## src/rtl/ser_tx.sv

```systemverilog
// Parallel-in, serial-out frame transmitter: start bit, data LSB (data[0]) first,
// optional even parity, stop bit. Line idles high; one word per valid/ready handshake.
module ser_tx #(
    parameter int WIDTH        = 8,
    parameter int CLKS_PER_BIT = 1,
    parameter int PARITY       = 0
) (
    input  logic             clk,
    input  logic             reset,
    input  logic             valid,
    input  logic [0:WIDTH-1] data,
    output logic             ready,
    output logic             sout,
    output logic             busy,
    output logic             done
);

    localparam int CW = $clog2(WIDTH + 1);
    localparam int DW = (CLKS_PER_BIT > 1) ? $clog2(CLKS_PER_BIT) : 1;

    typedef enum logic [2:0] {
        IDLE,
        START,
        DATA,
        PAR,
        STOP
    } state_t;

    state_t           r_state;
    logic [WIDTH-1:0] r_shift;
    logic [CW-1:0]    r_cnt;
    logic [DW-1:0]    r_div;
    logic             r_par;
    logic             r_sout;
    logic             r_done;

    logic [WIDTH-1:0] w_cap;
    logic [WIDTH-1:0] w_shift_nxt;
    logic             w_cap_par;
    logic             w_tick;
    logic             w_last_bit;

    // Shift register holds data[i] at bit i so bit 0 is always the next bit out.
    always_comb begin
        w_cap = '0;
        for (int unsigned i = 0; i < WIDTH; i++) begin
            w_cap[i] = data[i];
        end
        w_cap_par = ^data;
    end

    assign w_shift_nxt = r_shift >> 1;
    assign w_tick      = (r_div == DW'(CLKS_PER_BIT - 1));
    assign w_last_bit  = (r_cnt == CW'(WIDTH - 1));

    always_ff @(posedge clk) begin
        if (reset) begin
            r_state <= IDLE;
            r_shift <= '0;
            r_cnt   <= '0;
            r_div   <= '0;
            r_par   <= 1'b0;
            r_sout  <= 1'b1;
            r_done  <= 1'b0;
        end else begin
            r_done <= 1'b0;
            if (r_state != IDLE) begin
                r_div <= w_tick ? '0 : r_div + DW'(1);
            end
            case (r_state)
                IDLE: begin
                    r_sout <= 1'b1;
                    if (valid) begin
                        r_shift <= w_cap;
                        r_par   <= w_cap_par;
                        r_cnt   <= '0;
                        r_div   <= '0;
                        r_sout  <= 1'b0;
                        r_state <= START;
                    end
                end
                START: begin
                    if (w_tick) begin
                        r_sout  <= r_shift[0];
                        r_state <= DATA;
                    end
                end
                DATA: begin
                    if (w_tick) begin
                        r_shift <= w_shift_nxt;
                        r_cnt   <= r_cnt + CW'(1);
                        if (w_last_bit) begin
                            if (PARITY != 0) begin
                                r_sout  <= r_par;
                                r_state <= PAR;
                            end else begin
                                r_sout  <= 1'b1;
                                r_state <= STOP;
                            end
                        end else begin
                            r_sout <= w_shift_nxt[0];
                        end
                    end
                end
                PAR: begin
                    if (w_tick) begin
                        r_sout  <= 1'b1;
                        r_state <= STOP;
                    end
                end
                STOP: begin
                    if (w_tick) begin
                        r_done  <= 1'b1;
                        r_state <= IDLE;
                    end
                end
                default: begin
                    r_sout  <= 1'b1;
                    r_state <= IDLE;
                end
            endcase
        end
    end

    assign ready = (r_state == IDLE);
    assign busy  = (r_state != IDLE);
    assign sout  = r_sout;
    assign done  = r_done;

endmodule

```

## config.mk

```make
export PLATFORM = ihp-sg13g2
export DESIGN_NAME = ser_tx
export DESIGN_NICKNAME = d
export VERILOG_FILES = /design/src/rtl/ser_tx.sv
export SDC_FILE = /design/constraint.sdc
export NUM_CORES = 1
export LEC_CHECK = 0
export BUFFER_PORTS_ARGS = -buffer_cell sg13g2_buf_2
export CAP_MARGIN = 20
export CORE_UTILIZATION = 30
export DETAILED_ROUTE_END_ITERATION = 16
export MAX_ROUTING_LAYER = Metal4
export PLACE_DENSITY_LB_ADDON = 0.2
export SETUP_SLACK_MARGIN = 0.1
export SLEW_MARGIN = 20
export SYNTH_ARGS = -nofsm -noshare
export SYNTH_HDL_FRONTEND = slang
export SYNTH_SLANG_ARGS = --single-unit
export TNS_END_PERCENT = 1
```

## constraint.sdc

```tcl
create_clock -name clk -period 1.2 [get_ports clk]
set_input_delay 0.24 -clock clk [delete_from_list [all_inputs] [get_ports clk]]
set_output_delay 0.24 -clock clk [all_outputs]
set_load 0.02 [all_outputs]
```

==> metrics.md, run 1 <==
| Metric | Value |
|---|---|
| Status | completed |
| Relative area change from synthesis to final layout | 21.10% |
| Horizontal die dimension | between 100 and 150 µm |
| CTS tree | built |
| Cts bufs inserted | 5 |
| Hold Crit Class | input pin to flip-flop |
| Final Slew Violations | 0 |
| Overall routed net length | about 3200 µm |
| GR Util Metal3 | between 6 and 7% |
| Count of routing violations after the opening detailed-route iteration | 70 |
| Residual DRC count | 0 |
| Highest net fanout along the worst path | 8 |
| Routed via count divided by cell count | 5.703 |
| Summed instance area of the synthesized netlist | roughly 1800 µm² |
| Transition time at the pin with the least slew margin | around 310 ps |
| Simple-gate share of the synthesized area | 23.12% |
| Final Power | 0.001338 W |
| Number of register bits inferred by synthesis | 18 |
| Kind of capture point of the worst setup path | flip-flop |
| Slowest stage cell, crit path | dfrbpq_1 |
| # placed instances | 149 |
| Number of standard-cell rows in the floorplan | 20 |
| TritonCTS Sinks | 18 |
| Area fraction in compound gates after synthesis | around a fifth |
| Combined buffer and inverter count along the critical path | 1 |
| RSZ-0062 raised after global routing | yes |
| Wirelength per Cell | 20.27 µm |
| Pins over their fanout limit | 0 |
| Number of standard cells in the layout, taps in and fillers out | ~160 |
| Fraction of the yosys area taken by sequential cells | approximately half |
| GPL Wtd Cong | around 0.57 |
| Number of max-cap violations | 0 |
| Max_slew headroom | between 80% and 90% |
| Xor/xnor share of the synthesized area | 0% |
| Main combinational cell family by area after synthesis | simple AND/OR/NAND/NOR gates |
| First-pass GRT wire length | approximately 5300 µm |
| Die Y-Extent | 112.2 µm |
| CP Data Required Time | around 1300 ps |
| DP Wirelength | 2431 µm |
| Tmin final | between 1000 and 1500 ps |
| Pre-CTS setup slack | about 150 ps |
| Global-route usage over all layers | between 5 and 6% |
| Synthesis Warnings | 1 |
| Arr. time, crit path | approximately 1100 ps |
| Vias in the first global route | ~940 |
| Reg clk slew, reported paths | around 40 ps |
| Setup violation total in the final timing report | 0 |
| Number of antenna-violating nets in the routed design | 0 |
| Tap Cells | 0 |
| Worst-case vdd ir drop | 4.385 mV |
| Fin crit share | about 85% |
| Area of the core region | approximately 5800 µm² |
| Number of distinct library cells after synthesis | 26 |
| Total die area | around 13,000 µm² |
| Global routing usage on Metal2 | under 10% |
| Synthesized instance count | between 100 and 150 |
| Grt Metal4 use | 0% |
| Highest attainable clock frequency | just under 1000 MHz |
| Antenna violations before repair | 0 |
| Pwr Density | approximately 600 nW/µm² |
| Clock tree buffer depth | 2 |
| Net count of the finished layout | between 150 and 200 |
| Leakage Power | around 230 nW |
| Minimum hold slack | roughly 220 ps |
| Global route total overflow | 0 |
| Largest stage delay on the critical path | between 200 and 250 ps |
| Startpoint class of the critical path | flip-flop |
| Deepest level of the CTS H-tree | 2 |
| Initial core utilization | a little under a third |
| Chain of cells forming the critical path | or2_1 -> a21oi_2 -> buf_1 -> o21ai_1 -> a21oi_1 |
| Detailed-route via count | between 900 and 1k |
| Layer with the highest usage | Metal2 |
| Final Hold Fails | 0 |
| IO Port Bufs | 14 |
| Inserted Diodes | 0 |
| Mux share of post-synthesis cell area | under 10% |
| Final setup skew | 6.604 ps |
| Clock root buffer | buf_4 |
| Share of cells above drive strength 1 | between 10% and 20% |
| Delay-heaviest family, CP | compound AO/OA/AOI/OAI gates |
| Syn avg cell area | 15.97 µm² |
| Final setup slack of the worst path | 185.3 ps |
| Category of the most critical setup path | flip-flop to flip-flop |
| Number of top-level design ports | 15 |
| Pin count of the biggest net entering global routing | 9 |
| Clock latency on the worst-skew pair | roughly 190 ps |
| Detailed-routing iteration count for the pre-antenna-repair pass | 4 |
| Final setup TNS | 0 ps |
cell families after synthesis:
family,after synthesis
AO/OA/AOI/OAI,38
buffers and inverters,11
AND/OR/NAND/NOR,43
other,1
flip-flops,18
multiplexers,1
synthesized netlist by cell type:
master    instances  area (µm²)
nor2b_2           1       12.70
buf_1             2       14.52
or2_1             2       18.14
nor2b_1           1       9.072
mux2_1            1       18.14
or4_1             1       14.52
o21ai_1          12       108.9
dfrbpq_1         18       881.8
a221oi_1          3       43.55
a21oi_1          21       190.5
and4_1            1       14.52
nor4_1            2       21.77
nor2_1            5       36.29
and2_1            1       9.072
nand2_1           9       65.32
buf_8             2       47.17
inv_1             7       38.10
nand3_1           2       18.14
nand3b_1          1       12.70
nand2b_1          5       45.36
nor3_1            4       36.29
a21oi_2           1       14.52
nand4_1           1       10.89
tiehi             1       7.258
a22oi_1           1       10.85
and3_1            7       88.91
metrics by stage:
step	instance area, µm²	utilization (%)
final	2166	37.31
after global routing	2166	37.31
after CTS	2146	36.97
after detailed placement	2050	35.31
after global placement	2050	35.31
after floorplan	1912	-
area by class of cell:
| cell class | instances | area (µm²) |
|---|---|---|
| clock buffer | 5 | 72.58 |
| clock inverter | 2 | 10.89 |
| fill | 387 | 3640 |
| inverter | 7 | 39.92 |
| multi-input combinational | 82 | 807.4 |
| sequential | 18 | 883.6 |
| tie | 18 | 130.6 |
| timing repair buffer | 26 | 221.4 |
state kept, by name, indices dropped and copies added (netlist names):
name and cells:
r_div 1, done 1, r_cnt 4, r_state 3, sout 1, r_shift 8
path summary, 6_finish.rpt:
check                               start  slack [ps]                       to  cells after the start
hold reg to reg     r_cnt[3]$_SDFFE_PP0P_         290    r_cnt[3]$_SDFFE_PP0P_                      1
setup / recovery  r_state[2]$_SDFFE_PP0P_         190  r_shift[0]$_SDFFE_PP0P_                      5
setup reg to reg  r_state[2]$_SDFFE_PP0P_         190  r_shift[0]$_SDFFE_PP0P_                      5
hold / removal                      valid         220         r_div$_SDFF_PP0_                      2
cells in the final DEF (no fill, tap or decap), types with 2 or more instances in the layout:
cell type	n
a21oi_1	21
a221oi_1	3
and3_1	7
buf_1	11
buf_2	14
buf_4	6
dfrbpq_1	17
inv_1	8
nand2_1	8
nand2b_1	5
nand3_1	2
nor2_1	4
nor3_1	4
nor4_1	2
o21ai_1	12
or2_1	2
tiehi	18
timing repair:
item / in CTS / in global routing
setup buffers: 0 / 2
hold buffers: 0 / 0
gates resized for setup: 4 / 2
pin swaps: 0 / 1
endpoints found under the setup margin: 2 / 6
where the power goes:
group          internal (W)  switching, W
clock network      0.000158      0.000146
logic             0.0000618     0.0000941
registers          0.000861     0.0000173
routing by layer:
metal   wire length [µm]  share of wire (%)  vias up
Metal5                 0                  0        -
Metal4                55                1.7        0
Metal3              1389                 43       16
Metal2              1756                 55      396
Metal1                 -                  -      489
No activity file was read; power rests on OpenSTA's default activity.
==> run 2: changes to the inputs <==
==> constraint.sdc (replaced) <==
create_clock -name clk -period 1 [get_ports clk]
set_input_delay 0.2 -clock clk [delete_from_list [all_inputs] [get_ports clk]]
set_output_delay 0.2 -clock clk [all_outputs]
set_load 0.02 [all_outputs]
==> run 2 against run 1 <==
Effect of this change: global-route usage rose by 0.12 points; first-iteration DRC count fell by 20%; non-clock buffer count rose by 11; via count rose by 3.7%; final cell count rose by 7.0%; clock-buffer cell count did not move; die area did not move; flip-flop and latch count did not move; highest routed layer unchanged; hold slack got worse by 49 ps; routed wire length rose by 6.9%.
==> metrics.md, run 2 (synthesized netlist as in run 1, its figures left out) <==
| Metric | Value |
|---|---|
| Die Y-Extent | ~110 µm |
| Most used cells in the layout excluding fill and tap cells | a21oi_1, tiehi, buf_2, buf_1, dfrbpq_1 |
| Horizontal die dimension | between 100 and 150 µm |
| Number of flip-flops under the largest register name | 8 |
| Global route total overflow | 0 |
| Vias in the first global route | 984 |
| Routed via count divided by cell count | approximately 5.5 |
| Detailed-route via count | approximately 930 |
| Area of the core region | 5806 µm² |
| CTS tree | built |
| Reg-to-reg setup timing slack | ~70 ps |
| Filler cells | roughly 390 |
| Tap Cells | 0 |
| Reg clk slew, reported paths | around 40 ps |
| Reg2Reg Launch Point | r_state[1]$_SDFFE_PP0P_ |
| Total placed instance area | about 2100 µm² |
| Final Power | around 0.0017 W |
| Kind of capture point of the worst setup path | primary output |
| Routed length on Metal4 | 47 µm |
| Share of cells above drive strength 1 | 24.85% |
| Worst-case vdd ir drop | between 3 and 4 mV |
| Transition time at the pin with the least slew margin | about 220 ps |
| Net count of the finished layout | 180 |
| Overall routed net length | 3424 µm |
| First-pass GRT wire length | approximately 5500 µm |
| Hold Crit Class | input pin to flip-flop |
| Share of the core filled with cells in the final layout | about two fifths |
| Count of cells along the worst register-to-register path | 5 |
| Clock tree buffer depth | 2 |
| Tmin final | around 960 ps |
| Number of antenna-violating nets in the routed design | 0 |
| RSZ-0062 raised after global routing | yes |
| Total die area | between 10,000 and 15,000 µm² |
| Finished layout cell area | about 2400 µm² |
| Count of routing violations after the opening detailed-route iteration | 56 |
| Worst-case hold path end point | r_div$_SDFF_PP0_ |
| Highest net fanout along the worst path | 3 |
| Top routing layer in use | Metal4 |
| Combined buffer and inverter count along the critical path | 5 |
| CP Data Required Time | around 800 ps |
| Number of cells on the worst hold path | 2 |
| Highest attainable clock frequency | between 1000 and 1500 MHz |
| Metal3 WL post-DR | roughly 1500 µm |
| GPL Wtd Cong | a little under 0.6 |
| Antenna violations before repair | 0 |
| Leakage Power | approximately 220 nW |
| Number of max-cap violations | 0 |
| Cts bufs inserted | 5 |
| Chain of cells forming the critical path | buf_2 -> inv_2 -> buf_2 -> nand2_2 -> inv_2 -> buf_8 |
| Commonest non-fill, non-tap cell in the layout | a21oi_1 |
| Pwr Density | 704.4 nW/µm² |
| Minimum hold slack | around 170 ps |
| Category of the most critical setup path | flip-flop to primary output |
| Relative area change from synthesis to final layout | 31.54% |
| Wl on Metal2 | 1892 µm |
| IO Port Bufs | 14 |
| Final setup TNS | 0 ps |
| DP Wirelength | 2536 µm |
| Setup violation total in the final timing report | 0 |
| Initial core utilization | 30.81% |
| Startpoint class of the critical path | flip-flop |
| Worst hold path startpoint | valid |
| Fin crit share | roughly 96% |
| Clock latency on the worst-skew pair | roughly 190 ps |
| Wirelength per Cell | approximately 20 µm |
| Pin count of the biggest net entering global routing | 9 |
| Clock root buffer | buf_4 |
| Detailed-routing iteration count for the pre-antenna-repair pass | 4 |
| TritonCTS Sinks | 18 |
| Arr. time, crit path | 760 ps |
| Logic depth of the worst path, buffers included | 6 |
| Delay-heaviest family, CP | buffers and inverters |
| Final Slew Violations | 0 |
| Number of top-level design ports | 15 |
| Pins over their fanout limit | 0 |
| Inserted Diodes | 0 |
| Final setup skew | ~4.4 ps |
| Slowest stage cell, crit path | dfrbpq_2 |
| Hold_buf cts | 0 |
| Residual DRC count | 0 |
| Register containing the most flip-flops in the final layout | r_shift |
| Max_slew headroom | 91.15% |
| Terminus of the critical flop-to-flop path | r_cnt[1]$_SDFFE_PP0P_ |
| Final Hold Fails | 0 |
| Status | completed |
| Largest stage delay on the critical path | approximately 190 ps |
| Number of standard-cell rows in the floorplan | 20 |
| Largest registers | r_shift (8), r_cnt (4), r_state (3) |
| Deepest level of the CTS H-tree | 2 |
| Global-route usage over all layers | 5.546% |
run 2: changes by cell type in the layout (fill, tap and decap cells not counted), moves of 3 or more:
cell	before	now
buf_1	11	16
buf_8	0	4
buf_2	14	17
dfrbpq_1	17	14
dfrbpq_2	1	4
run 2: what timing repair did:
item | in CTS | in global routing
gates resized for setup | 8 | 14
endpoints found under the setup margin | 15 | 16
setup buffers | 5 | 0
pin swaps | 0 | 12
run 2: worst reg2reg max path, delay by kind of cell, from the launching register on:
kind | cells | stage delay, ps
buffers and inverters | 1 | 80
and+or+nand+nor | 1 | 90
AOI/OAI and AO/OA | 3 | 430
DFF | 1 | 190
run 2: routing by layer:
metal	global-route usage (%)	up-vias
Metal1	-	509
Metal3	6.179	9
Metal4	0	0
Metal5	-	-
Metal2	10.25	416
run 2: worst max-delay path by stage:
stage	from	end
after global placement	r_state[1]$_SDFFE_PP0P_	r_shift[0]$_SDFFE_PP0P_
after detailed placement	r_state[1]$_SDFFE_PP0P_	r_shift[2]$_SDFFE_PP0P_
final	r_state[1]$_SDFFE_PP0P_	ready
after CTS	r_state[1]$_SDFFE_PP0P_	ready
after floorplan	r_state[1]$_SDFFE_PP0P_	r_shift[7]$_SDFFE_PP0P_
after global routing	r_state[1]$_SDFFE_PP0P_	ready
run 2: layout make-up:
class                           instances  area, µm²  area share [%]
Sequential cell                        18      889.1           37.78
Multi-Input combinational cell         82      843.7           35.85
Timing Repair Buffer                   37      364.7           15.50
Tie cell                               18      130.6           5.551
Clock buffer                            5      72.58           3.084
Inverter                                7      41.73           1.773
Clock inverter                          2      10.89          0.4626
run 2: metrics by stage:
| stage | setup slack, ps | std cells |
|---|---|---|
| after floorplan | 131.5 | 129 |
| after global placement | 30.68 | 157 |
| after detailed placement | 45.30 | 157 |
| after CTS | 46.44 | 169 |
| after global routing | -6.649 | 169 |
| final | 44.32 | 169 |
run 2: power by group:
group          switching, W  internal (W)  total [W]
registers         0.0000180       0.00103    0.00105
clock network      0.000174      0.000190   0.000364
logic              0.000129      0.000113   0.000242
==> run 3: changes to the inputs <==
--- a/config.mk
+++ b/config.mk
@@ -7,8 +7,9 @@
 export LEC_CHECK = 0
 export BUFFER_PORTS_ARGS = -buffer_cell sg13g2_buf_2
 export CAP_MARGIN = 20
-export CORE_UTILIZATION = 30
+export CORE_AREA = 18 18 81 84
 export DETAILED_ROUTE_END_ITERATION = 16
+export DIE_AREA = 0 0 99 102
 export MAX_ROUTING_LAYER = Metal4
 export PLACE_DENSITY_LB_ADDON = 0.2
 export SETUP_SLACK_MARGIN = 0.1
==> run 3 against run 2 <==
Effect of this change: routed wire length down 1.3%; flip-flop and latch count unchanged; die area down 20%; largest power group unchanged; fmax up 1.0%; combinational power up 5%; sequential share of layout area down 0.077 points; register-to-register slack worse by 20 ps; global-route usage up 1.6 points.
==> metrics.md, run 3 (synthesized netlist as in run 1, its figures left out) <==
| Metric | Value |
|---|---|
| Register containing the most flip-flops in the final layout | r_shift |
| Wirelength per Cell | just under 20 µm |
| Overall routed net length | between 3000 and 4000 µm |
| Share of cells above drive strength 1 | between 20% and 30% |
| Highest attainable clock frequency | between 1000 and 1500 MHz |
| Deepest level of the CTS H-tree | 2 |
| Number of cells on the worst hold path | 3 |
| Pin count of the biggest net entering global routing | 9 |
| Hold Crit Class | input pin to flip-flop |
| CP Data Required Time | 1070 ps |
| Pre-CTS setup slack | between 4 and 5 ps |
| Number of flip-flops under the largest register name | 8 |
| Final setup skew | just over 7 ps |
| Filler cells | 223 |
| GPL Wtd Cong | 0.5611 |
| Cts bufs inserted | 5 |
| Net switching fraction of the power | 19.85% |
| Count of routing violations after the opening detailed-route iteration | 48 |
| Die Y-Extent | a little over 100 µm |
| Sequential group share of total power | about two thirds |
| Kind of capture point of the worst setup path | flip-flop |
| First-pass GRT wire length | ~5600 µm |
| CTS tree | built |
| Number of standard-cell rows in the floorplan | 17 |
| Vias in the first global route | approximately 970 |
| Cell internal pwr | between 0.001 and 0.0015 W |
| Horizontal die dimension | between 90 and 100 µm |
| Leakage Power | between 100 and 150 nW |
| Detailed-routing iteration count for the pre-antenna-repair pass | 4 |
| Final setup slack of the worst path | about 54 ps |
| Setup violation total in the final timing report | 0 |
| Number of antenna-violating nets in the routed design | 0 |
| Reg2Reg Launch Point | r_state[1]$_SDFFE_PP0P_ |
| Crit path launch | r_state[1]$_SDFFE_PP0P_ |
| Number of max-cap violations | 0 |
| Arr. time, crit path | between 1000 and 1500 ps |
| Largest registers | r_shift (8), r_cnt (4), r_state (3) |
| Clock latency on the worst-skew pair | between 150 and 200 ps |
| Pwr Density | around 670 nW/µm² |
| Wl on Metal2 | about 1900 µm |
| Most used cells in the layout excluding fill and tap cells | buf_2, a21oi_1, tiehi, buf_1, dfrbpq_1 |
| Count of cells along the worst register-to-register path | 6 |
| Highest net fanout along the worst path | 5 |
| Initial core utilization | around 45% |
| Tmin final | 946.2 ps |
| TritonCTS Sinks | 18 |
| Antenna violations before repair | 0 |
| Minimum hold slack | between 150 and 200 ps |
| Max_slew headroom | 93.48% |
| Pins over their fanout limit | 0 |
| Clock tree buffer depth | 2 |
| IO Port Bufs | 14 |
| Clock root buffer | buf_2 |
| Critical path destination | r_cnt[2]$_SDFFE_PP0P_ |
| Reg-to-reg setup timing slack | 50 ps |
| Hold_buf cts | 0 |
| Total die area | between 10,000 and 15,000 µm² |
| Terminus of the critical flop-to-flop path | r_cnt[2]$_SDFFE_PP0P_ |
| Fin crit share | 94.62% |
| Clock power frac | ~17% |
| Number of top-level design ports | 15 |
| Area of the core region | 4010 µm² |
| Net count of the finished layout | 183 |
| Residual DRC count | 0 |
| Detailed-route via count | roughly 950 |
| Global-route usage over all layers | between 7 and 8% |
| Share of the core filled with cells in the final layout | between 50% and 60% |
| DP Wirelength | roughly 2600 µm |
| Routed length on Metal4 | 117 µm |
| Status | completed |
| Transition time at the pin with the least slew margin | 163.6 ps |
| Global route total overflow | 0 |
| Startpoint class of the critical path | flip-flop |
| Final Hold Fails | 0 |
| Relative area change from synthesis to final layout | 31.54% |
| Commonest non-fill, non-tap cell in the layout | buf_2 |
| Relative contribution of combinational cells to total power | 16.1% |
| Worst-case vdd ir drop | about 4.7 mV |
| RSZ-0062 raised after global routing | yes |
| Inserted Diodes | 0 |
| Tap Cells | 0 |
| Metal3 WL post-DR | between 1000 and 1500 µm |
| Final Slew Violations | 0 |
| Reg clk slew, reported paths | around 60 ps |
| Net switching power of the design | around 0.00031 W |
| Routed via count divided by cell count | 5.506 |
| Category of the most critical setup path | flip-flop to flip-flop |
[run 3: power groups by stage]
stage               combinational (W)  clock, W  sequential [W]
floorplan                    0.000132         0         0.00106
finish                       0.000253  0.000265         0.00105
global route                 0.000278  0.000315         0.00105
global placement             0.000198         0         0.00106
detailed placement           0.000203         0         0.00106
CTS                          0.000242  0.000276         0.00105
[run 3: through the flow]
stage	instances	power (W)	area [µm²]	TNS [ps]
after floorplan	129	0.001193	1918	0
after detailed placement	157	0.001266	2128	0
after CTS	170	0.001566	2310	0
after global routing	172	0.001644	2353	-1.475
final	172	0.001568	2353	0
after global placement	157	0.001261	2128	0
[run 3: critical path, stage by stage, from the launching register on]
cell and delay, ps:
dfrbpq_2 220, buf_8 80, nor2b_2 100, o21ai_1 90, buf_2 110, or4_1 170
a21oi_2 60
[run 3: worst min-delay path by stage]
stage	end	startpoint
3_5_place_dp	r_cnt[3]$_SDFFE_PP0P_	r_cnt[3]$_SDFFE_PP0P_
2_1_floorplan	r_cnt[2]$_SDFFE_PP0P_	reset
4_1_cts	r_shift[7]$_SDFFE_PP0P_	data[7]
6_report	r_shift[7]$_SDFFE_PP0P_	data[7]
3_3_place_gp	r_cnt[3]$_SDFFE_PP0P_	r_cnt[3]$_SDFFE_PP0P_
5_1_grt	r_shift[7]$_SDFFE_PP0P_	data[7]
[run 3: cell type report]
type | instances | area [µm²] | share of cell area (%)
clock inverter | 2 | 10.89 | 0.4626
timing repair buffer | 40 | 404.6 | 17.19
clock buffer | 5 | 45.36 | 1.928
inverter | 7 | 52.62 | 2.236
tie | 18 | 130.6 | 5.551
sequential | 18 | 887.2 | 37.70
multi-input combinational | 82 | 821.9 | 34.93
[run 3: timing repair]
item                                   CTS  global route
endpoints found under the hold margin    0             0
pin swaps                                2             2
cloned                                   0             0
gates resized for setup                 14             8
setup buffers                            6             2
setup endpoints to repair               13            16
[run 3: layer usage]
metal,track usage [%],part of all wire [%]
Metal4,0,3.5
Metal5,-,0
Metal2,13.54,57
Metal3,7.655,40
